--- src/rtl/sub_a_b_c2_pipe_pkg.sv ---
// ---------------------------------------------------------------
// sub_a_b_c2_pipe_pkg : constants shared by the a-b-c2 subtractor
// Rev 1.0
// ---------------------------------------------------------------
`default_nettype none

package sub_a_b_c2_pipe_pkg;
  localparam int c_BORROW_W = 2;
endpackage

`default_nettype wire

--- src/rtl/sub_c2_seg.sv ---
// ---------------------------------------------------------------
// sub_c2_seg : one segment of a - b - bin with a 2-bit borrow out
// Rev 1.0
// ---------------------------------------------------------------
`default_nettype none

module sub_c2_seg
  import sub_a_b_c2_pipe_pkg::*;
#(
  parameter int SEG = 16
) (
  input  logic [SEG-1:0]        a_seg,
  input  logic [SEG-1:0]        b_seg,
  input  logic [c_BORROW_W-1:0] bin,
  output logic [SEG-1:0]        diff,
  output logic [c_BORROW_W-1:0] bout
);

  logic [SEG+1:0] w_d;

  assign w_d  = {2'b00, a_seg} - {2'b00, b_seg} - {{SEG{1'b0}}, bin};
  assign diff = w_d[SEG-1:0];
  // Sign bit set means negative; bit SEG then separates [-2^SEG, 0) from below -2^SEG.
  assign bout = w_d[SEG+1] ? (w_d[SEG] ? 2'd1 : 2'd2) : 2'd0;

endmodule

`default_nettype wire

--- src/rtl/sub_a_b_c2_pipe.sv ---
// ---------------------------------------------------------------
// sub_a_b_c2_pipe : pipelined (a - b - c2), one stage per SEG bits
// Rev 1.0
// ---------------------------------------------------------------
`default_nettype none

module sub_a_b_c2_pipe
  import sub_a_b_c2_pipe_pkg::*;
#(
  parameter int SIZE = 64,
  parameter int SEG  = 16
) (
  input  logic                  clk,
  input  logic                  sclr,
  input  logic                  in_valid,
  output logic                  in_ready,
  input  logic [SIZE-1:0]       a,
  input  logic [SIZE-1:0]       b,
  input  logic [1:0]            c2,
  output logic                  out_valid,
  input  logic                  out_ready,
  output logic [SIZE-1:0]       out,
  output logic [c_BORROW_W-1:0] borrow_out
);

  localparam int STAGES = SIZE / SEG;

  if ((SEG < 2) || (SIZE % SEG != 0)) begin : g_param_check
    $error("sub_a_b_c2_pipe: SIZE must be a multiple of SEG and SEG must be >= 2");
  end

  logic [STAGES-1:0]            r_v;
  logic                         w_advance;
  logic [STAGES*c_BORROW_W-1:0] w_bout_q;

  // Single global stall: every stage moves together, bubbles are kept.
  assign w_advance  = !r_v[STAGES-1] || out_ready;
  assign in_ready   = w_advance;
  assign out_valid  = r_v[STAGES-1];
  assign borrow_out = w_bout_q[(STAGES-1)*c_BORROW_W +: c_BORROW_W];

  always_ff @(posedge clk) begin
    if (sclr) begin
      r_v <= '0;
    end else if (w_advance) begin
      r_v[0] <= in_valid;
      for (int i = 1; i < STAGES; i++) begin
        r_v[i] <= r_v[i-1];
      end
    end
  end

  for (genvar j = 0; j < STAGES; j++) begin : g_seg
    logic [SEG-1:0]        w_a;
    logic [SEG-1:0]        w_b;
    logic [SEG-1:0]        w_diff;
    logic [c_BORROW_W-1:0] w_bin;
    logic [c_BORROW_W-1:0] w_bout;
    logic [c_BORROW_W-1:0] r_bout;
    logic [SEG-1:0]        r_res [STAGES-j];

    if (j == 0) begin : g_first
      assign w_a   = a[SEG-1:0];
      assign w_b   = b[SEG-1:0];
      assign w_bin = c2;
    end else begin : g_skew
      // Segment j waits j cycles so it meets the borrow rippling up from below.
      logic [SEG-1:0] r_a_dly [j];
      logic [SEG-1:0] r_b_dly [j];

      always_ff @(posedge clk) begin
        if (sclr) begin
          for (int i = 0; i < j; i++) begin
            r_a_dly[i] <= '0;
            r_b_dly[i] <= '0;
          end
        end else if (w_advance) begin
          r_a_dly[0] <= a[j*SEG +: SEG];
          r_b_dly[0] <= b[j*SEG +: SEG];
          for (int i = 1; i < j; i++) begin
            r_a_dly[i] <= r_a_dly[i-1];
            r_b_dly[i] <= r_b_dly[i-1];
          end
        end
      end

      assign w_a   = r_a_dly[j-1];
      assign w_b   = r_b_dly[j-1];
      assign w_bin = w_bout_q[(j-1)*c_BORROW_W +: c_BORROW_W];
    end

    sub_c2_seg #(
      .SEG (SEG)
    ) u_seg (
      .a_seg (w_a),
      .b_seg (w_b),
      .bin   (w_bin),
      .diff  (w_diff),
      .bout  (w_bout)
    );

    always_ff @(posedge clk) begin
      if (sclr) begin
        r_bout <= '0;
        for (int i = 0; i < STAGES - j; i++) begin
          r_res[i] <= '0;
        end
      end else if (w_advance) begin
        r_bout   <= w_bout;
        r_res[0] <= w_diff;
        for (int i = 1; i < STAGES - j; i++) begin
          r_res[i] <= r_res[i-1];
        end
      end
    end

    assign w_bout_q[j*c_BORROW_W +: c_BORROW_W] = r_bout;
    assign out[j*SEG +: SEG]                    = r_res[STAGES-1-j];
  end

endmodule

`default_nettype wire

--- config.mk ---
export PLATFORM = ihp-sg13g2
export DESIGN_NAME = sub_a_b_c2_pipe
export DESIGN_NICKNAME = d
export VERILOG_FILES = /design/src/rtl/sub_a_b_c2_pipe_pkg.sv /design/src/rtl/sub_c2_seg.sv /design/src/rtl/sub_a_b_c2_pipe.sv
export SDC_FILE = /design/constraint.sdc
export NUM_CORES = 1
export LEC_CHECK = 0
export ABC_CLOCK_PERIOD_IN_PS = 3800
export BUFFER_PORTS_ARGS = -buffer_cell sg13g2_buf_4
export CAP_MARGIN = 20
export CORE_ASPECT_RATIO = 1.4
export CORE_UTILIZATION = 61
export CTS_CLUSTER_DIAMETER = 30
export DETAILED_ROUTE_END_ITERATION = 16
export MAX_ROUTING_LAYER = Metal4
export PLACE_DENSITY = 0.8
export SLEW_MARGIN = 20
export SYNTH_ARGS = -nofsm -noshare
export SYNTH_HDL_FRONTEND = slang
export SYNTH_SLANG_ARGS = --single-unit
export TNS_END_PERCENT = 1
--- constraint.sdc ---
create_clock -name clk -period 3.8 [get_ports clk]
set_clock_uncertainty 0.15 [all_clocks]
set_input_delay 0.76 -clock clk [delete_from_list [all_inputs] [get_ports clk]]
set_output_delay 0.76 -clock clk [all_outputs]
set_load 0.02 [all_outputs]
== Word-level counts from Yosys, hierarchy flattened ==
Memory sizes are Yosys's and may differ from the RTL's.
Index checks and enable logic that the tools add are counted.

* Add/subtract/negate cells: 8
* Reductions and logical operators: 5
* Muxes and demuxes: 38
* Bitwise gates (word level): 19

{| class="wikitable"
|+ Operators with widths
! operator !! number
|-
| $mux W16 || 22
|-
| $sub A18 B2 Y18 || 4
|-
| $sub A16 B16 Y17 || 4
|-
| $reduce_or A16 Y1 || 3
|-
| $or A1 B1 Y1 || 19
|-
| $mux W2 || 8
|-
| $mux W1 || 8
|-
| $logic_not A1 Y1 || 1
|-
| $logic_or A1 B1 Y1 || 1
|}

* Memories kept: 10
* Bits in registers: 12
* Input port bits: 134
* Memory bits (writable): 352
* Logic and storage cells: 85

{| class="wikitable"
|+ Memories
! memory !! words !! width !! rd ports !! clocked after memory_dff !! wr ports !! line !! source
|-
| g_seg[0].r_res || 4 || 16 || 4 || 0 || 4 || sub_a_b_c2_pipe.sv:60 || <nowiki>logic [SEG-1:0] r_res [STAGES-j];</nowiki>
|-
| g_seg[1].r_res || 3 || 16 || 3 || 0 || 3 || sub_a_b_c2_pipe.sv:60 ||
|-
| g_seg[3].g_skew.r_a_dly || 3 || 16 || 3 || 0 || 3 || sub_a_b_c2_pipe.sv:68 || <nowiki>logic [SEG-1:0] r_a_dly [j];</nowiki>
|-
| g_seg[3].g_skew.r_b_dly || 3 || 16 || 3 || 0 || 3 || sub_a_b_c2_pipe.sv:69 || <nowiki>logic [SEG-1:0] r_b_dly [j];</nowiki>
|-
| g_seg[2].g_skew.r_a_dly || 2 || 16 || 2 || 0 || 2 || sub_a_b_c2_pipe.sv:68 ||
|-
| g_seg[2].g_skew.r_b_dly || 2 || 16 || 2 || 0 || 2 || sub_a_b_c2_pipe.sv:69 ||
|-
| +4 memories || - || - || - || - || - || - ||
|}

== Logic depth before layout (Yosys ltp) ==
Gate-level depths: netlist (run 1).

* Word-level depth: 7
* Gate-level depth with buffers: 18
* Mapped depth without buffers: 12

== Modules after synthesis ==
A second synthesis (run 1) with hierarchy kept.

* Cells, all modules: 2332
* Area, all modules: 40685.7 µm²

{| class="wikitable"
|+ By module, submodules not included
! module !! area each (µm²) !! times used !! cells an instance
|-
| sub_a_b_c2_pipe || 31000.8 || 1 || 1396
|-
| sub_c2_seg (g_seg[0].u_seg ...) || 2365.9 || 3 || 228
|-
| sub_c2_seg (g_seg[3].u_seg) || 2587.2 || 1 || 252
|}

== Worst setup path before layout (run 1) ==
No wires, ideal clock.

* Path kind: input to register
* From: input port a[0]
* To: memory g_seg[0].r_res[0][15]
* Library setup time: 0.127 ns
* Cell stages on the path: 16
* Arrival time: 2.521 ns
* Required time: 3.523 ns
* Slack: 1.002 ns
* Path through: buf_8 > nand2b_1 > a21o_1 > a22oi_1 > or4_1 > buf_1 > a22oi_1 > nor3_1 > buf_2 > or4_1 > and4_1 > nand2b_1 > buf_1 > a221oi_1 > mux2_1 > o21ai_1

{| class="wikitable"
|+ RTL lines
! what !! line !! source
|-
| start: declaration || sub_a_b_c2_pipe.sv:17 || <nowiki>input logic [SIZE-1:0] a,</nowiki>
|-
| end: declaration || sub_a_b_c2_pipe.sv:60 ||
|}

==> impl_metrics.yaml, run 1 <==
run_status:
  status: "finished with violations"
  violations: "max-fanout violations"
floorplanning:
  die_h_um: 333
  io_pins: 202
  rows: 78
  taps: 0
  dieArea_mm2: 0.0826
  dieWidth_um: 248
  core_mm2: 0.0627
  start_util_pct: 61.8
synth:
  synth_area_leaders: "dfrbpq_1, nand2_1, a21oi_1"
  synth_top_area_cell: "dfrbpq_1"
  synth_comb_area_leader: "simple AND/OR/NAND/NOR gates"
  synth_cell_types: 42
  synth-main-ff-cell: "dfrbpq_1"
  syn_inst: 2687
  syn_area_mm2: 0.0387
  yosys.area_share.simple_pct: 26.5
  synth-seq-area-share_pct: 46.0
  syn_area_per_cell_um2: 14.4
  synthXorXnorAreaFrac_pct: 4.46
  synth_top_area_share_pct: 46.0
  yosysWarnings: 1
  synth_compound_area_share_pct: 14.1
  synthMuxAreaShare_pct: 0.937
  ys_ff_latch: 364
critical_path:
  path_cells: "buf_4, nor2b_1, nor2b_1, xnor2_1, nand3_1, a21oi_1, o21ai_1, a21oi_1, nand3_1, or3_1, a221oi_1, mux2_1, o21ai_1"
  arrival_ns: 2.99
  crit_cells: 13
  worstSetupPathType: "input pin to register"
  cpPeakStageDelay_ns: 0.24
  slowest_stage: "nor2b_1"
  reg2reg_depth: 12
  critical_path.top_delay_family: "simple AND/OR/NAND/NOR gates"
  r2r_slack_ns: 0.99
  cp.required_ns: 3.83
  endpoint_kind: "register"
  critPathMaxFanout: 7
  path_buf_inv: 1
  cp-start-kind: "input pin"
  r2r_start: "g_seg[3].g_skew.r_a_dly[0][32]"
  r2r_end: "borrow_out[1]"
clock_network:
  cts_sinks: 364
  ctsHoldBuffers: 0
  clockBufferDepth: 3
  post-cts-setup-buffer-count: 0
  cts_resized: 0
  cts_tree: "done"
  cts_buffers: 94
  clk_pin_slew_worst_paths_ns: 0.02
  root_buffer: "buf_16"
  clk_latency_ns: 0.32
  htreeDepth: 4
power_and_ir_drop:
  report.power.total_w: 0.0123
  power_frac_seq_pct: 45.8
  p_sw_w: 0.00225
  pwr-share-clk_pct: 45.7
  cell_internal_pwr_w: 0.0100
  power_density_mw_per_mm2: 256
  vdd_drop_max_mv: 12.3
  swShare_pct: 18.3
  p_leak_nw: 1270
  comb_power_share_pct: 8.5
drt:
  postRouteAntennaNets: 0
  drcViolationCount: 0
  wl_metal2_um: 42500
  wl_metal3_um: 27600
  firstDrtPassIters: 5
  via_per_inst: 5.71
  routed-wl-metal4_um: 3090
  wirelength_um: 73200
  drt-initial-drc-count: 1178
  num_vias: 18800
  drt-wirelength-per-cell_um: 22.2
placed_design:
  place_hpwl_um: 56700
  dpl-instance-area_mm2: 0.0430
  io_buffers: 201
  gp_congestion: 0.661
min_path:
  hold_depth: 2
  min_path_type: "register to register"
  min_from: "g_seg[0].r_res[1][13]"
  min_to: "g_seg[0].r_res[2][13]"
flow_run:
  maxCapViolations: 0
cells_and_area:
  syn_to_final_growth_pct: 24.0
  fin_nets: 3369
  final_layout_size_suffix_gt1_share_pct: 11.4
  final_area_mm2: 0.0480
  antennaDiodeCount: 0
timing:
  worstMarginPinSlew_ns: 0.493
  fin_crit_ns: 2.95
  rsz0062_at_grt: "no"
  fin_hold_ws_ns: 0.140
  setup_viol: 0
  hold_viol_final: 0
  drv_fanout: 1
  post-route-period-util_pct: 77.7
  slew-limit-headroom_pct: 80.3
  fmax_mhz: 338
  maxSlewViolCount: 0
  setup_tns_ns: 0
global_route:
  gr-total-overflow: 0
  grt_pass1_wl_um: 118000
  grt_max_degree: 17
  gr-usage-all-layers_pct: 16.0
  grt_pass1_vias: 18600
  antenna_found_initial: 0
-- synthesized netlist by cell type (6+ instances only) --
cell        n
a21o_1     31
a21oi_1   374
a21oi_2     7
a221oi_1   32
a22oi_1    14
and2_1     20
and3_1     10
and4_1      9
buf_1     231
buf_2      30
buf_4      15
buf_8      20
dfrbpq_1  364
inv_1      70
mux2_1     20
nand2_1   708
nand2b_1   67
nand2b_2    6
nand3_1    49
nand3b_1    7
nand4_1    15
nor2_1    159
nor2b_1    61
nor3_1     57
nor4_1     16
nor4_2      6
o21ai_1   103
or2_1      16
or3_1      17
or4_1      11
xnor2_1    90
xor2_1     29
-- power by group through the flow --
stage | combinational, W | sequential (W) | clock (W)
after global placement | 0.000988 | 0.00565 | 0
after detailed placement | 0.00102 | 0.00566 | 0
after CTS | 0.00103 | 0.00563 | 0.00564
final | 0.00104 | 0.00563 | 0.00562
after floorplan | 0.000778 | 0.00562 | 0
after global routing | 0.00116 | 0.00565 | 0.00581
-- logic make-up after synthesis --
kind of cell | after synthesis
xor gates and xnor gates | 119
buffers and inverters | 368
AOI/OAI and AO/OA | 562
other | 1
muxes | 20
and+or+nand+nor | 1253
DFF | 364
-- stage by stage --
stage,std cells,utilization (%),worst slack (ns)
after detailed placement,3139,68.5,0.589
after CTS,3291,76.6,0.934
after global placement,3139,68.5,0.669
after global routing,3291,76.6,0.703
final,3291,76.6,0.846
after floorplan,3050,-,1.00
-- routing by layer --
metal / global-route usage [%] / vias up / part of all wire (%)
Metal1: - / 9869 / -
Metal4: 0.281 / 0 / 4.2
Metal3: 15.5 / 529 / 38
Metal5: - / - / 0
Metal2: 32.5 / 8382 / 58
-- final cells by class --
type / count / area [um^2]
multi-input combinational: 1954 / 17800
clock inverter: 42 / 285
tie: 364 / 2640
timing repair buffer: 387 / 4270
fill: 2651 / 14700
clock buffer: 110 / 4790
inverter: 70 / 381
sequential: 364 / 17800
-- worst reg2reg max path: stages (launching register included) --
cell and delay (ns):
dfrbpq_1 0.22, nand2b_2 0.16, a221oi_1 0.30, nor4_2 0.14, o21ai_1 0.27, nand4_1 0.16, a221oi_1 0.32, nand2_1 0.26
a21oi_2 0.16, nand2b_2 0.11, nor4_2 0.19, nand3b_1 0.14, a21oi_2 0.09
-- cell usage in the layout (no fill, tap or decap), types with 57 or more instances in the layout --
cell type,instances
inv_1,89
o21ai_1,103
a21oi_1,374
tiehi,364
nand2b_1,67
nor2b_1,61
buf_16,101
nand2_1,708
buf_4,201
dfrbpq_1,364
nor3_1,57
xnor2_1,90
buf_1,185
nor2_1,159
-- worst max-delay path by stage --
stage	start	endpoint	slack, ns
6_report	b[2]	g_seg[0].r_res[0][15]	0.85
5_1_grt	b[2]	g_seg[0].r_res[0][15]	0.70
4_1_cts	b[2]	g_seg[0].r_res[0][15]	0.93
3_5_place_dp	b[2]	g_seg[0].r_res[0][15]	0.59
3_3_place_gp	b[2]	g_seg[0].r_res[0][15]	0.67
2_1_floorplan	a[0]	g_seg[0].r_res[0][15]	1.00
-- sequential cells by signal, summed over array words and instances, names as in the netlist --
name	flops
g_seg.g_skew.r_b_dly	96
borrow_out	2
g_seg.r_res	160
g_seg.g_skew.r_a_dly	96
g_seg.r_bout	6
r_v	4
(Power assumes the default switching activity.)
==> inputs of run 2 (changes only) <==
--- a/config.mk
+++ b/config.mk
@@ -5,15 +5,15 @@
 export SDC_FILE = /design/constraint.sdc
 export NUM_CORES = 1
 export LEC_CHECK = 0
-export ABC_CLOCK_PERIOD_IN_PS = 3800
+export ABC_CLOCK_PERIOD_IN_PS = 3000
 export BUFFER_PORTS_ARGS = -buffer_cell sg13g2_buf_4
 export CAP_MARGIN = 20
 export CORE_ASPECT_RATIO = 1.4
-export CORE_UTILIZATION = 61
+export CORE_UTILIZATION = 60
 export CTS_CLUSTER_DIAMETER = 30
 export DETAILED_ROUTE_END_ITERATION = 16
 export MAX_ROUTING_LAYER = Metal4
-export PLACE_DENSITY = 0.8
+export PLACE_DENSITY = 0.79
 export SLEW_MARGIN = 20
 export SYNTH_ARGS = -nofsm -noshare
 export SYNTH_HDL_FRONTEND = slang
==> constraint.sdc (replaced) <==
create_clock -name clk -period 3 [get_ports clk]
set_clock_uncertainty 0.15 [all_clocks]
set_input_delay 0.6 -clock clk [delete_from_list [all_inputs] [get_ports clk]]
set_output_delay 0.6 -clock clk [all_outputs]
set_load 0.02 [all_outputs]
==> run 2 against run 1 <==
The flow still finishes with violations (max-fanout violations). Sequential cell count did not move. Power up 34%. Setup slack got worse by 0.59 ns. Design area up 1.7%. First-iteration DRC count grew 4.5%. Non-clock buffer count grew 2. Core utilization down 0.20 points. Hold slack lost 0.0013 ns. Combinational power up 27%. Critical endpoint unchanged. Highest routed layer unchanged.
==> impl_metrics.yaml, run 2 (synthesized netlist as in run 1, its figures left out) <==
floorplanning:
  dieArea_mm2: 0.0838
  start_util_pct: 60.6
  taps: 0
  rows: 79
  io_pins: 202
  die_h_um: 336
  dieWidth_um: 250
  core_mm2: 0.0639
critical_path:
  critPathMaxFanout: 7
  cp-start-kind: "input pin"
  endpoint_kind: "register"
  arrival_ns: 2.78
  cp.required_ns: 3.04
  worstSetupPathType: "input pin to register"
timing:
  setup_viol: 0
  post-route-period-util_pct: 91.3
  fmax_mhz: 365
  slew-limit-headroom_pct: 80.4
  maxSlewViolCount: 0
  fin_crit_ns: 2.74
  hold_viol_final: 0
  fin_hold_ws_ns: 0.139
  setup_tns_ns: 0
  rsz0062_at_grt: "no"
  drv_fanout: 1
  worstMarginPinSlew_ns: 0.492
drt:
  num_vias: 18800
  postRouteAntennaNets: 0
  wirelength_um: 73700
  drt-initial-drc-count: 1231
  firstDrtPassIters: 5
  via_per_inst: 5.68
  drcViolationCount: 0
  drt-wirelength-per-cell_um: 22.2
cells_and_area:
  syn_to_final_growth_pct: 26.1
  final_layout_size_suffix_gt1_share_pct: 12.1
  max_flop_register: "g_seg.r_res"
  final_cell_mix: "nand2_1, a21oi_1, dfrbpq_1, tiehi, buf_4"
  largestRegisters: "g_seg.r_res x160, g_seg.g_skew.r_a_dly x96, g_seg.g_skew.r_b_dly x96"
  fin_nets: 3376
  antennaDiodeCount: 0
  mostFrequentLayoutCell: "nand2_1"
  largest_register_ffs: 160
  n_fill_cell: 2716
global_route:
  gr-total-overflow: 0
  grt_max_degree: 17
  gr-usage-all-layers_pct: 16.0
  grt_pass1_wl_um: 119000
  grt_pass1_vias: 18600
  antenna_found_initial: 0
clock_network:
  clk_latency_ns: 0.32
  cts_tree: "done"
  post-cts-setup-buffer-count: 0
  cts_sinks: 364
  cts_resized: 0
  htreeDepth: 4
  root_buffer: "buf_16"
  ctsHoldBuffers: 0
  clk_pin_slew_worst_paths_ns: 0.02
  cts_buffers: 99
  clockBufferDepth: 3
power_and_ir_drop:
  pwr-share-clk_pct: 48.8
  power_frac_seq_pct: 43.2
  p_sw_w: 0.00303
  power_density_mw_per_mm2: 338
  swShare_pct: 18.3
  comb_power_share_pct: 8.0
  p_leak_nw: 1310
  cell_internal_pwr_w: 0.0135
  vdd_drop_max_mv: 7.12
placed_design:
  gp_congestion: 0.673
  io_buffers: 201
  place_hpwl_um: 56300
min_path:
  min_path_type: "register to register"
flow_run:
  maxCapViolations: 0
run_status:
  status: "finished with violations"
  violations: "max-fanout violations"
## run 2: changes by cell type in the layout (fill, tap and decap cells not counted), sizes merged
cell  change
inv       +7
buf      +19
## run 2: stage by stage
stage          power [W]  std cells  utilization [%]  setup slack [ns]  instance area (um^2)
6_report          0.0165       3317             76.4             0.260                 48900
2_1_floorplan    0.00810       3050                -             0.362                 41400
4_1_cts           0.0165       3317             76.4             0.301                 48900
3_3_place_gp     0.00841       3141             67.2             0.200                 43000
5_1_grt           0.0170       3317             76.4            0.0833                 48900
3_5_place_dp     0.00846       3141             67.2            0.0548                 43000
## run 2: worst paths after layout
path	startpoint	endpoint	slack, ns	cells past startpoint
setup / recovery	b[2]	g_seg[0].r_res[0][15]	0.26	13
setup reg to reg	g_seg[3].g_skew.r_a_dly[0][32]	borrow_out[1]	0.29	12
hold reg to reg	r_v[1]	r_v[1]	0.14	2
hold / removal	r_v[1]	r_v[1]	0.14	2
## run 2: power by group through the flow
stage / registers (W) / clock network, W / logic, W
finish: 0.00713 / 0.00806 / 0.00132
global route: 0.00716 / 0.00834 / 0.00146
CTS: 0.00713 / 0.00811 / 0.00131
detailed placement: 0.00717 / 0 / 0.00129
global placement: 0.00716 / 0 / 0.00125
floorplan: 0.00712 / 0 / 0.000985
## run 2: critical path, stage by stage
cell	delay (ns)
buf_4	0.07
nor2b_1	0.26
nor2_1	0.09
a22oi_1	0.18
nor4_2	0.11
o21ai_1	0.19
nand4_1	0.22
a21oi_1	0.22
nand3_1	0.21
or3_1	0.19
a221oi_1	0.19
mux2_1	0.20
o21ai_1	0.04
## run 2: layout make-up
class / count / area (um^2) / area share [%]
multi-input cells: 1954 / 17800 / 36.5
flip-flops and latches: 364 / 17800 / 36.5
repair buffers: 389 / 4290 / 8.77
inverters: 70 / 381 / 0.780
tie cells: 364 / 2640 / 5.41
clock inverters: 49 / 381 / 0.780
clock buffers: 127 / 5500 / 11.3
## run 2: metal layers
| metal | vias to the layer above | routed length [um] | GRT usage (%) |
|---|---|---|---|
| Metal2 | 8320 | 42800 | 32.7 |
| Metal5 | - | 0 | - |
| Metal4 | 0 | 3690 | 0.482 |
| Metal3 | 591 | 27200 | 15.0 |
| Metal1 | 9915 | - | - |
==> inputs of run 3 (changes only) <==
--- a/config.mk
+++ b/config.mk
@@ -11,9 +11,11 @@
 export CORE_ASPECT_RATIO = 1.4
 export CORE_UTILIZATION = 60
 export CTS_CLUSTER_DIAMETER = 30
+export CTS_CLUSTER_SIZE = 5
 export DETAILED_ROUTE_END_ITERATION = 16
 export MAX_ROUTING_LAYER = Metal4
 export PLACE_DENSITY = 0.79
+export SETUP_SLACK_MARGIN = 0.5
 export SLEW_MARGIN = 20
 export SYNTH_ARGS = -nofsm -noshare
 export SYNTH_HDL_FRONTEND = slang
==> run 3 against run 2 <==
The flow still finishes with violations (max-fanout violations). Sequential power hardly changed. Non-clock buffer count is 77 higher. Setup slack better by 0.24 ns. Register-to-register slack better by 0.24 ns. Core utilization is 0.85 points higher. Hold slack better by 0.0010 ns. Cell count is 2.1% higher. Critical path depth stayed put. Sequential share of layout area is 0.38 points lower. Routed wire length is 3.0% higher. Via count is 3.2% higher. Die area stayed put. Largest cell class is now multi-input combinational cells.
==> impl_metrics.yaml, run 3 (synthesized netlist as in run 1, its figures left out) <==
clock_network:
  cts_tree: "done"
  clk_pin_slew_worst_paths_ns: 0.02
  cts_sinks: 364
  clockBufferDepth: 3
  ctsHoldBuffers: 0
  cts_buffers: 110
  root_buffer: "buf_16"
  htreeDepth: 4
  clk_latency_ns: 0.32
timing:
  fin_crit_ns: 2.50
  post-route-period-util_pct: 83.2
  fin_hold_ws_ns: 0.140
  drv_fanout: 1
  slew-limit-headroom_pct: 84.7
  hold_viol_final: 0
  setup_viol: 0
  worstMarginPinSlew_ns: 0.384
  maxSlewViolCount: 0
  setup_tns_ns: 0
  fmax_mhz: 401
  rsz0062_at_grt: "yes"
power_and_ir_drop:
  power_density_mw_per_mm2: 333
  report.power.total_w: 0.0164
  p_leak_nw: 1280
  vdd_drop_max_mv: 6.98
cells_and_area:
  max_flop_register: "g_seg.r_res"
  fin_nets: 3464
  largest_register_ffs: 160
  final_core_util_pct: 77.3
  mostFrequentLayoutCell: "nand2_1"
  final_layout_size_suffix_gt1_share_pct: 12.5
  syn_to_final_growth_pct: 27.5
  antennaDiodeCount: 0
  largestRegisters: "g_seg.r_res x160, g_seg.g_skew.r_a_dly x96, g_seg.g_skew.r_b_dly x96"
  final_cell_mix: "nand2_1, a21oi_1, tiehi, dfrbpq_1, buf_1"
floorplanning:
  dieWidth_um: 250
  core_mm2: 0.0639
  dieArea_mm2: 0.0838
  start_util_pct: 60.6
  taps: 0
  io_pins: 202
  die_h_um: 336
  rows: 79
drt:
  wirelength_um: 75900
  drt-initial-drc-count: 1302
  wl_metal3_um: 27800
  drt-wirelength-per-cell_um: 22.4
  drcViolationCount: 0
  routed-wl-metal4_um: 4130
  wl_metal2_um: 44000
  postRouteAntennaNets: 0
  via_per_inst: 5.74
  num_vias: 19400
  firstDrtPassIters: 5
critical_path:
  worstSetupPathType: "input pin to register"
  r2r_slack_ns: 0.53
  cpMostUsedCell: "o21ai_1"
  r2r_start: "g_seg[3].g_skew.r_a_dly[0][32]"
  critPathMaxFanout: 4
  cpPeakStageDelay_ns: 0.22
  reg2reg_depth: 15
  endpoint_kind: "register"
  slowest_stage: "a221oi_1"
  path_cells: "buf_4, nand2b_1, o21ai_1, a22oi_1, nor4_2, o21ai_1, a221oi_1, xor2_1, nand3_1, or3_1, a221oi_1, mux2_1, o21ai_1"
  cp.required_ns: 3.04
  arrival_ns: 2.54
  r2r_end: "borrow_out[0]"
  cp-start-kind: "input pin"
flow_run:
  maxCapViolations: 0
min_path:
  min_to: "g_seg[0].r_res[2][10]"
  hold_depth: 2
  min_path_type: "register to register"
  min_from: "g_seg[0].r_res[2][10]"
placed_design:
  place_hpwl_um: 56600
  io_buffers: 201
  gp_congestion: 0.656
run_status:
  violations: "max-fanout violations"
  status: "finished with violations"
global_route:
  grt_pass1_wl_um: 120000
  gr-usage-all-layers_pct: 16.0
  grt_max_degree: 17
  gr-total-overflow: 0
  antenna_found_initial: 0
  grt_pass1_vias: 18600
## run 3: cell count changes in the layout (fill, tap and decap cells not counted), moves of 5 or more
cell and delta:
buf_1 +62, buf_2 +12, inv_4 -15, inv_1 +5
## run 3: worst max-delay path by stage
stage,startpoint,endpoint,slack (ns),depth (start not counted)
global placement,a[1],g_seg[0].r_res[0][15],0.22,13
CTS,g_seg[3].g_skew.r_a_dly[0][35],borrow_out[0],0.43,13
floorplan,a[0],g_seg[0].r_res[0][15],0.41,13
global route,g_seg[3].g_skew.r_a_dly[0][36],borrow_out[0],0.39,14
finish,b[2],g_seg[0].r_res[0][15],0.50,13
detailed placement,b[2],g_seg[0].r_res[0][15],0.13,13
## run 3: critical path, delay by kind of cell
family / cells / cell delay [ns]
AOI/OAI and AO/OA: 6 / 0.86
and+or+nand+nor: 4 / 0.62
xor gates and xnor gates: 1 / 0.22
muxes: 1 / 0.20
buffers and inverters: 1 / 0.06
## run 3: metal layers
layer / vias to the layer above / GRT usage [%] / share of wire (%)
Metal5: - / - / 0
Metal4: 0 / 0.390 / 5.4
Metal3: 690 / 15.2 / 37
Metal2: 8668 / 32.8 / 58
Metal1: 10100 / - / -
## run 3: where the power goes
part | internal [W] | switching, W
clock network | 0.00583 | 0.00209
registers | 0.00698 | 0.000145
logic | 0.000617 | 0.000767
total | 0.0134 | 0.00301
## run 3: area by class of cell
cell class	count	area (um^2)
inverters	70	381
clock inverters	40	252
multi-input cells	1954	17900
clock buffers	127	5460
flip-flops and latches	364	17800
fillers	2700	14500
tie cells	364	2640
repair buffers	466	4910
## run 3: through the flow
| step | cells | setup slack (ns) | cell area, um^2 |
|---|---|---|---|
| 2_1_floorplan | 3050 | 0.408 | 41400 |
| 3_3_place_gp | 3145 | 0.221 | 43000 |
| 3_5_place_dp | 3145 | 0.134 | 43000 |
| 4_1_cts | 3317 | 0.432 | 48800 |
| 5_1_grt | 3385 | 0.388 | 49400 |
| 6_report | 3385 | 0.505 | 49400 |
## run 3: repair_timing
| action | CTS | global route |
|---|---|---|
| resized for setup | 2 | 22 |
| setup buffers | 5 | 68 |
| pin swaps | 5 | 39 |
| endpoints found under the setup margin | 14 | 28 |
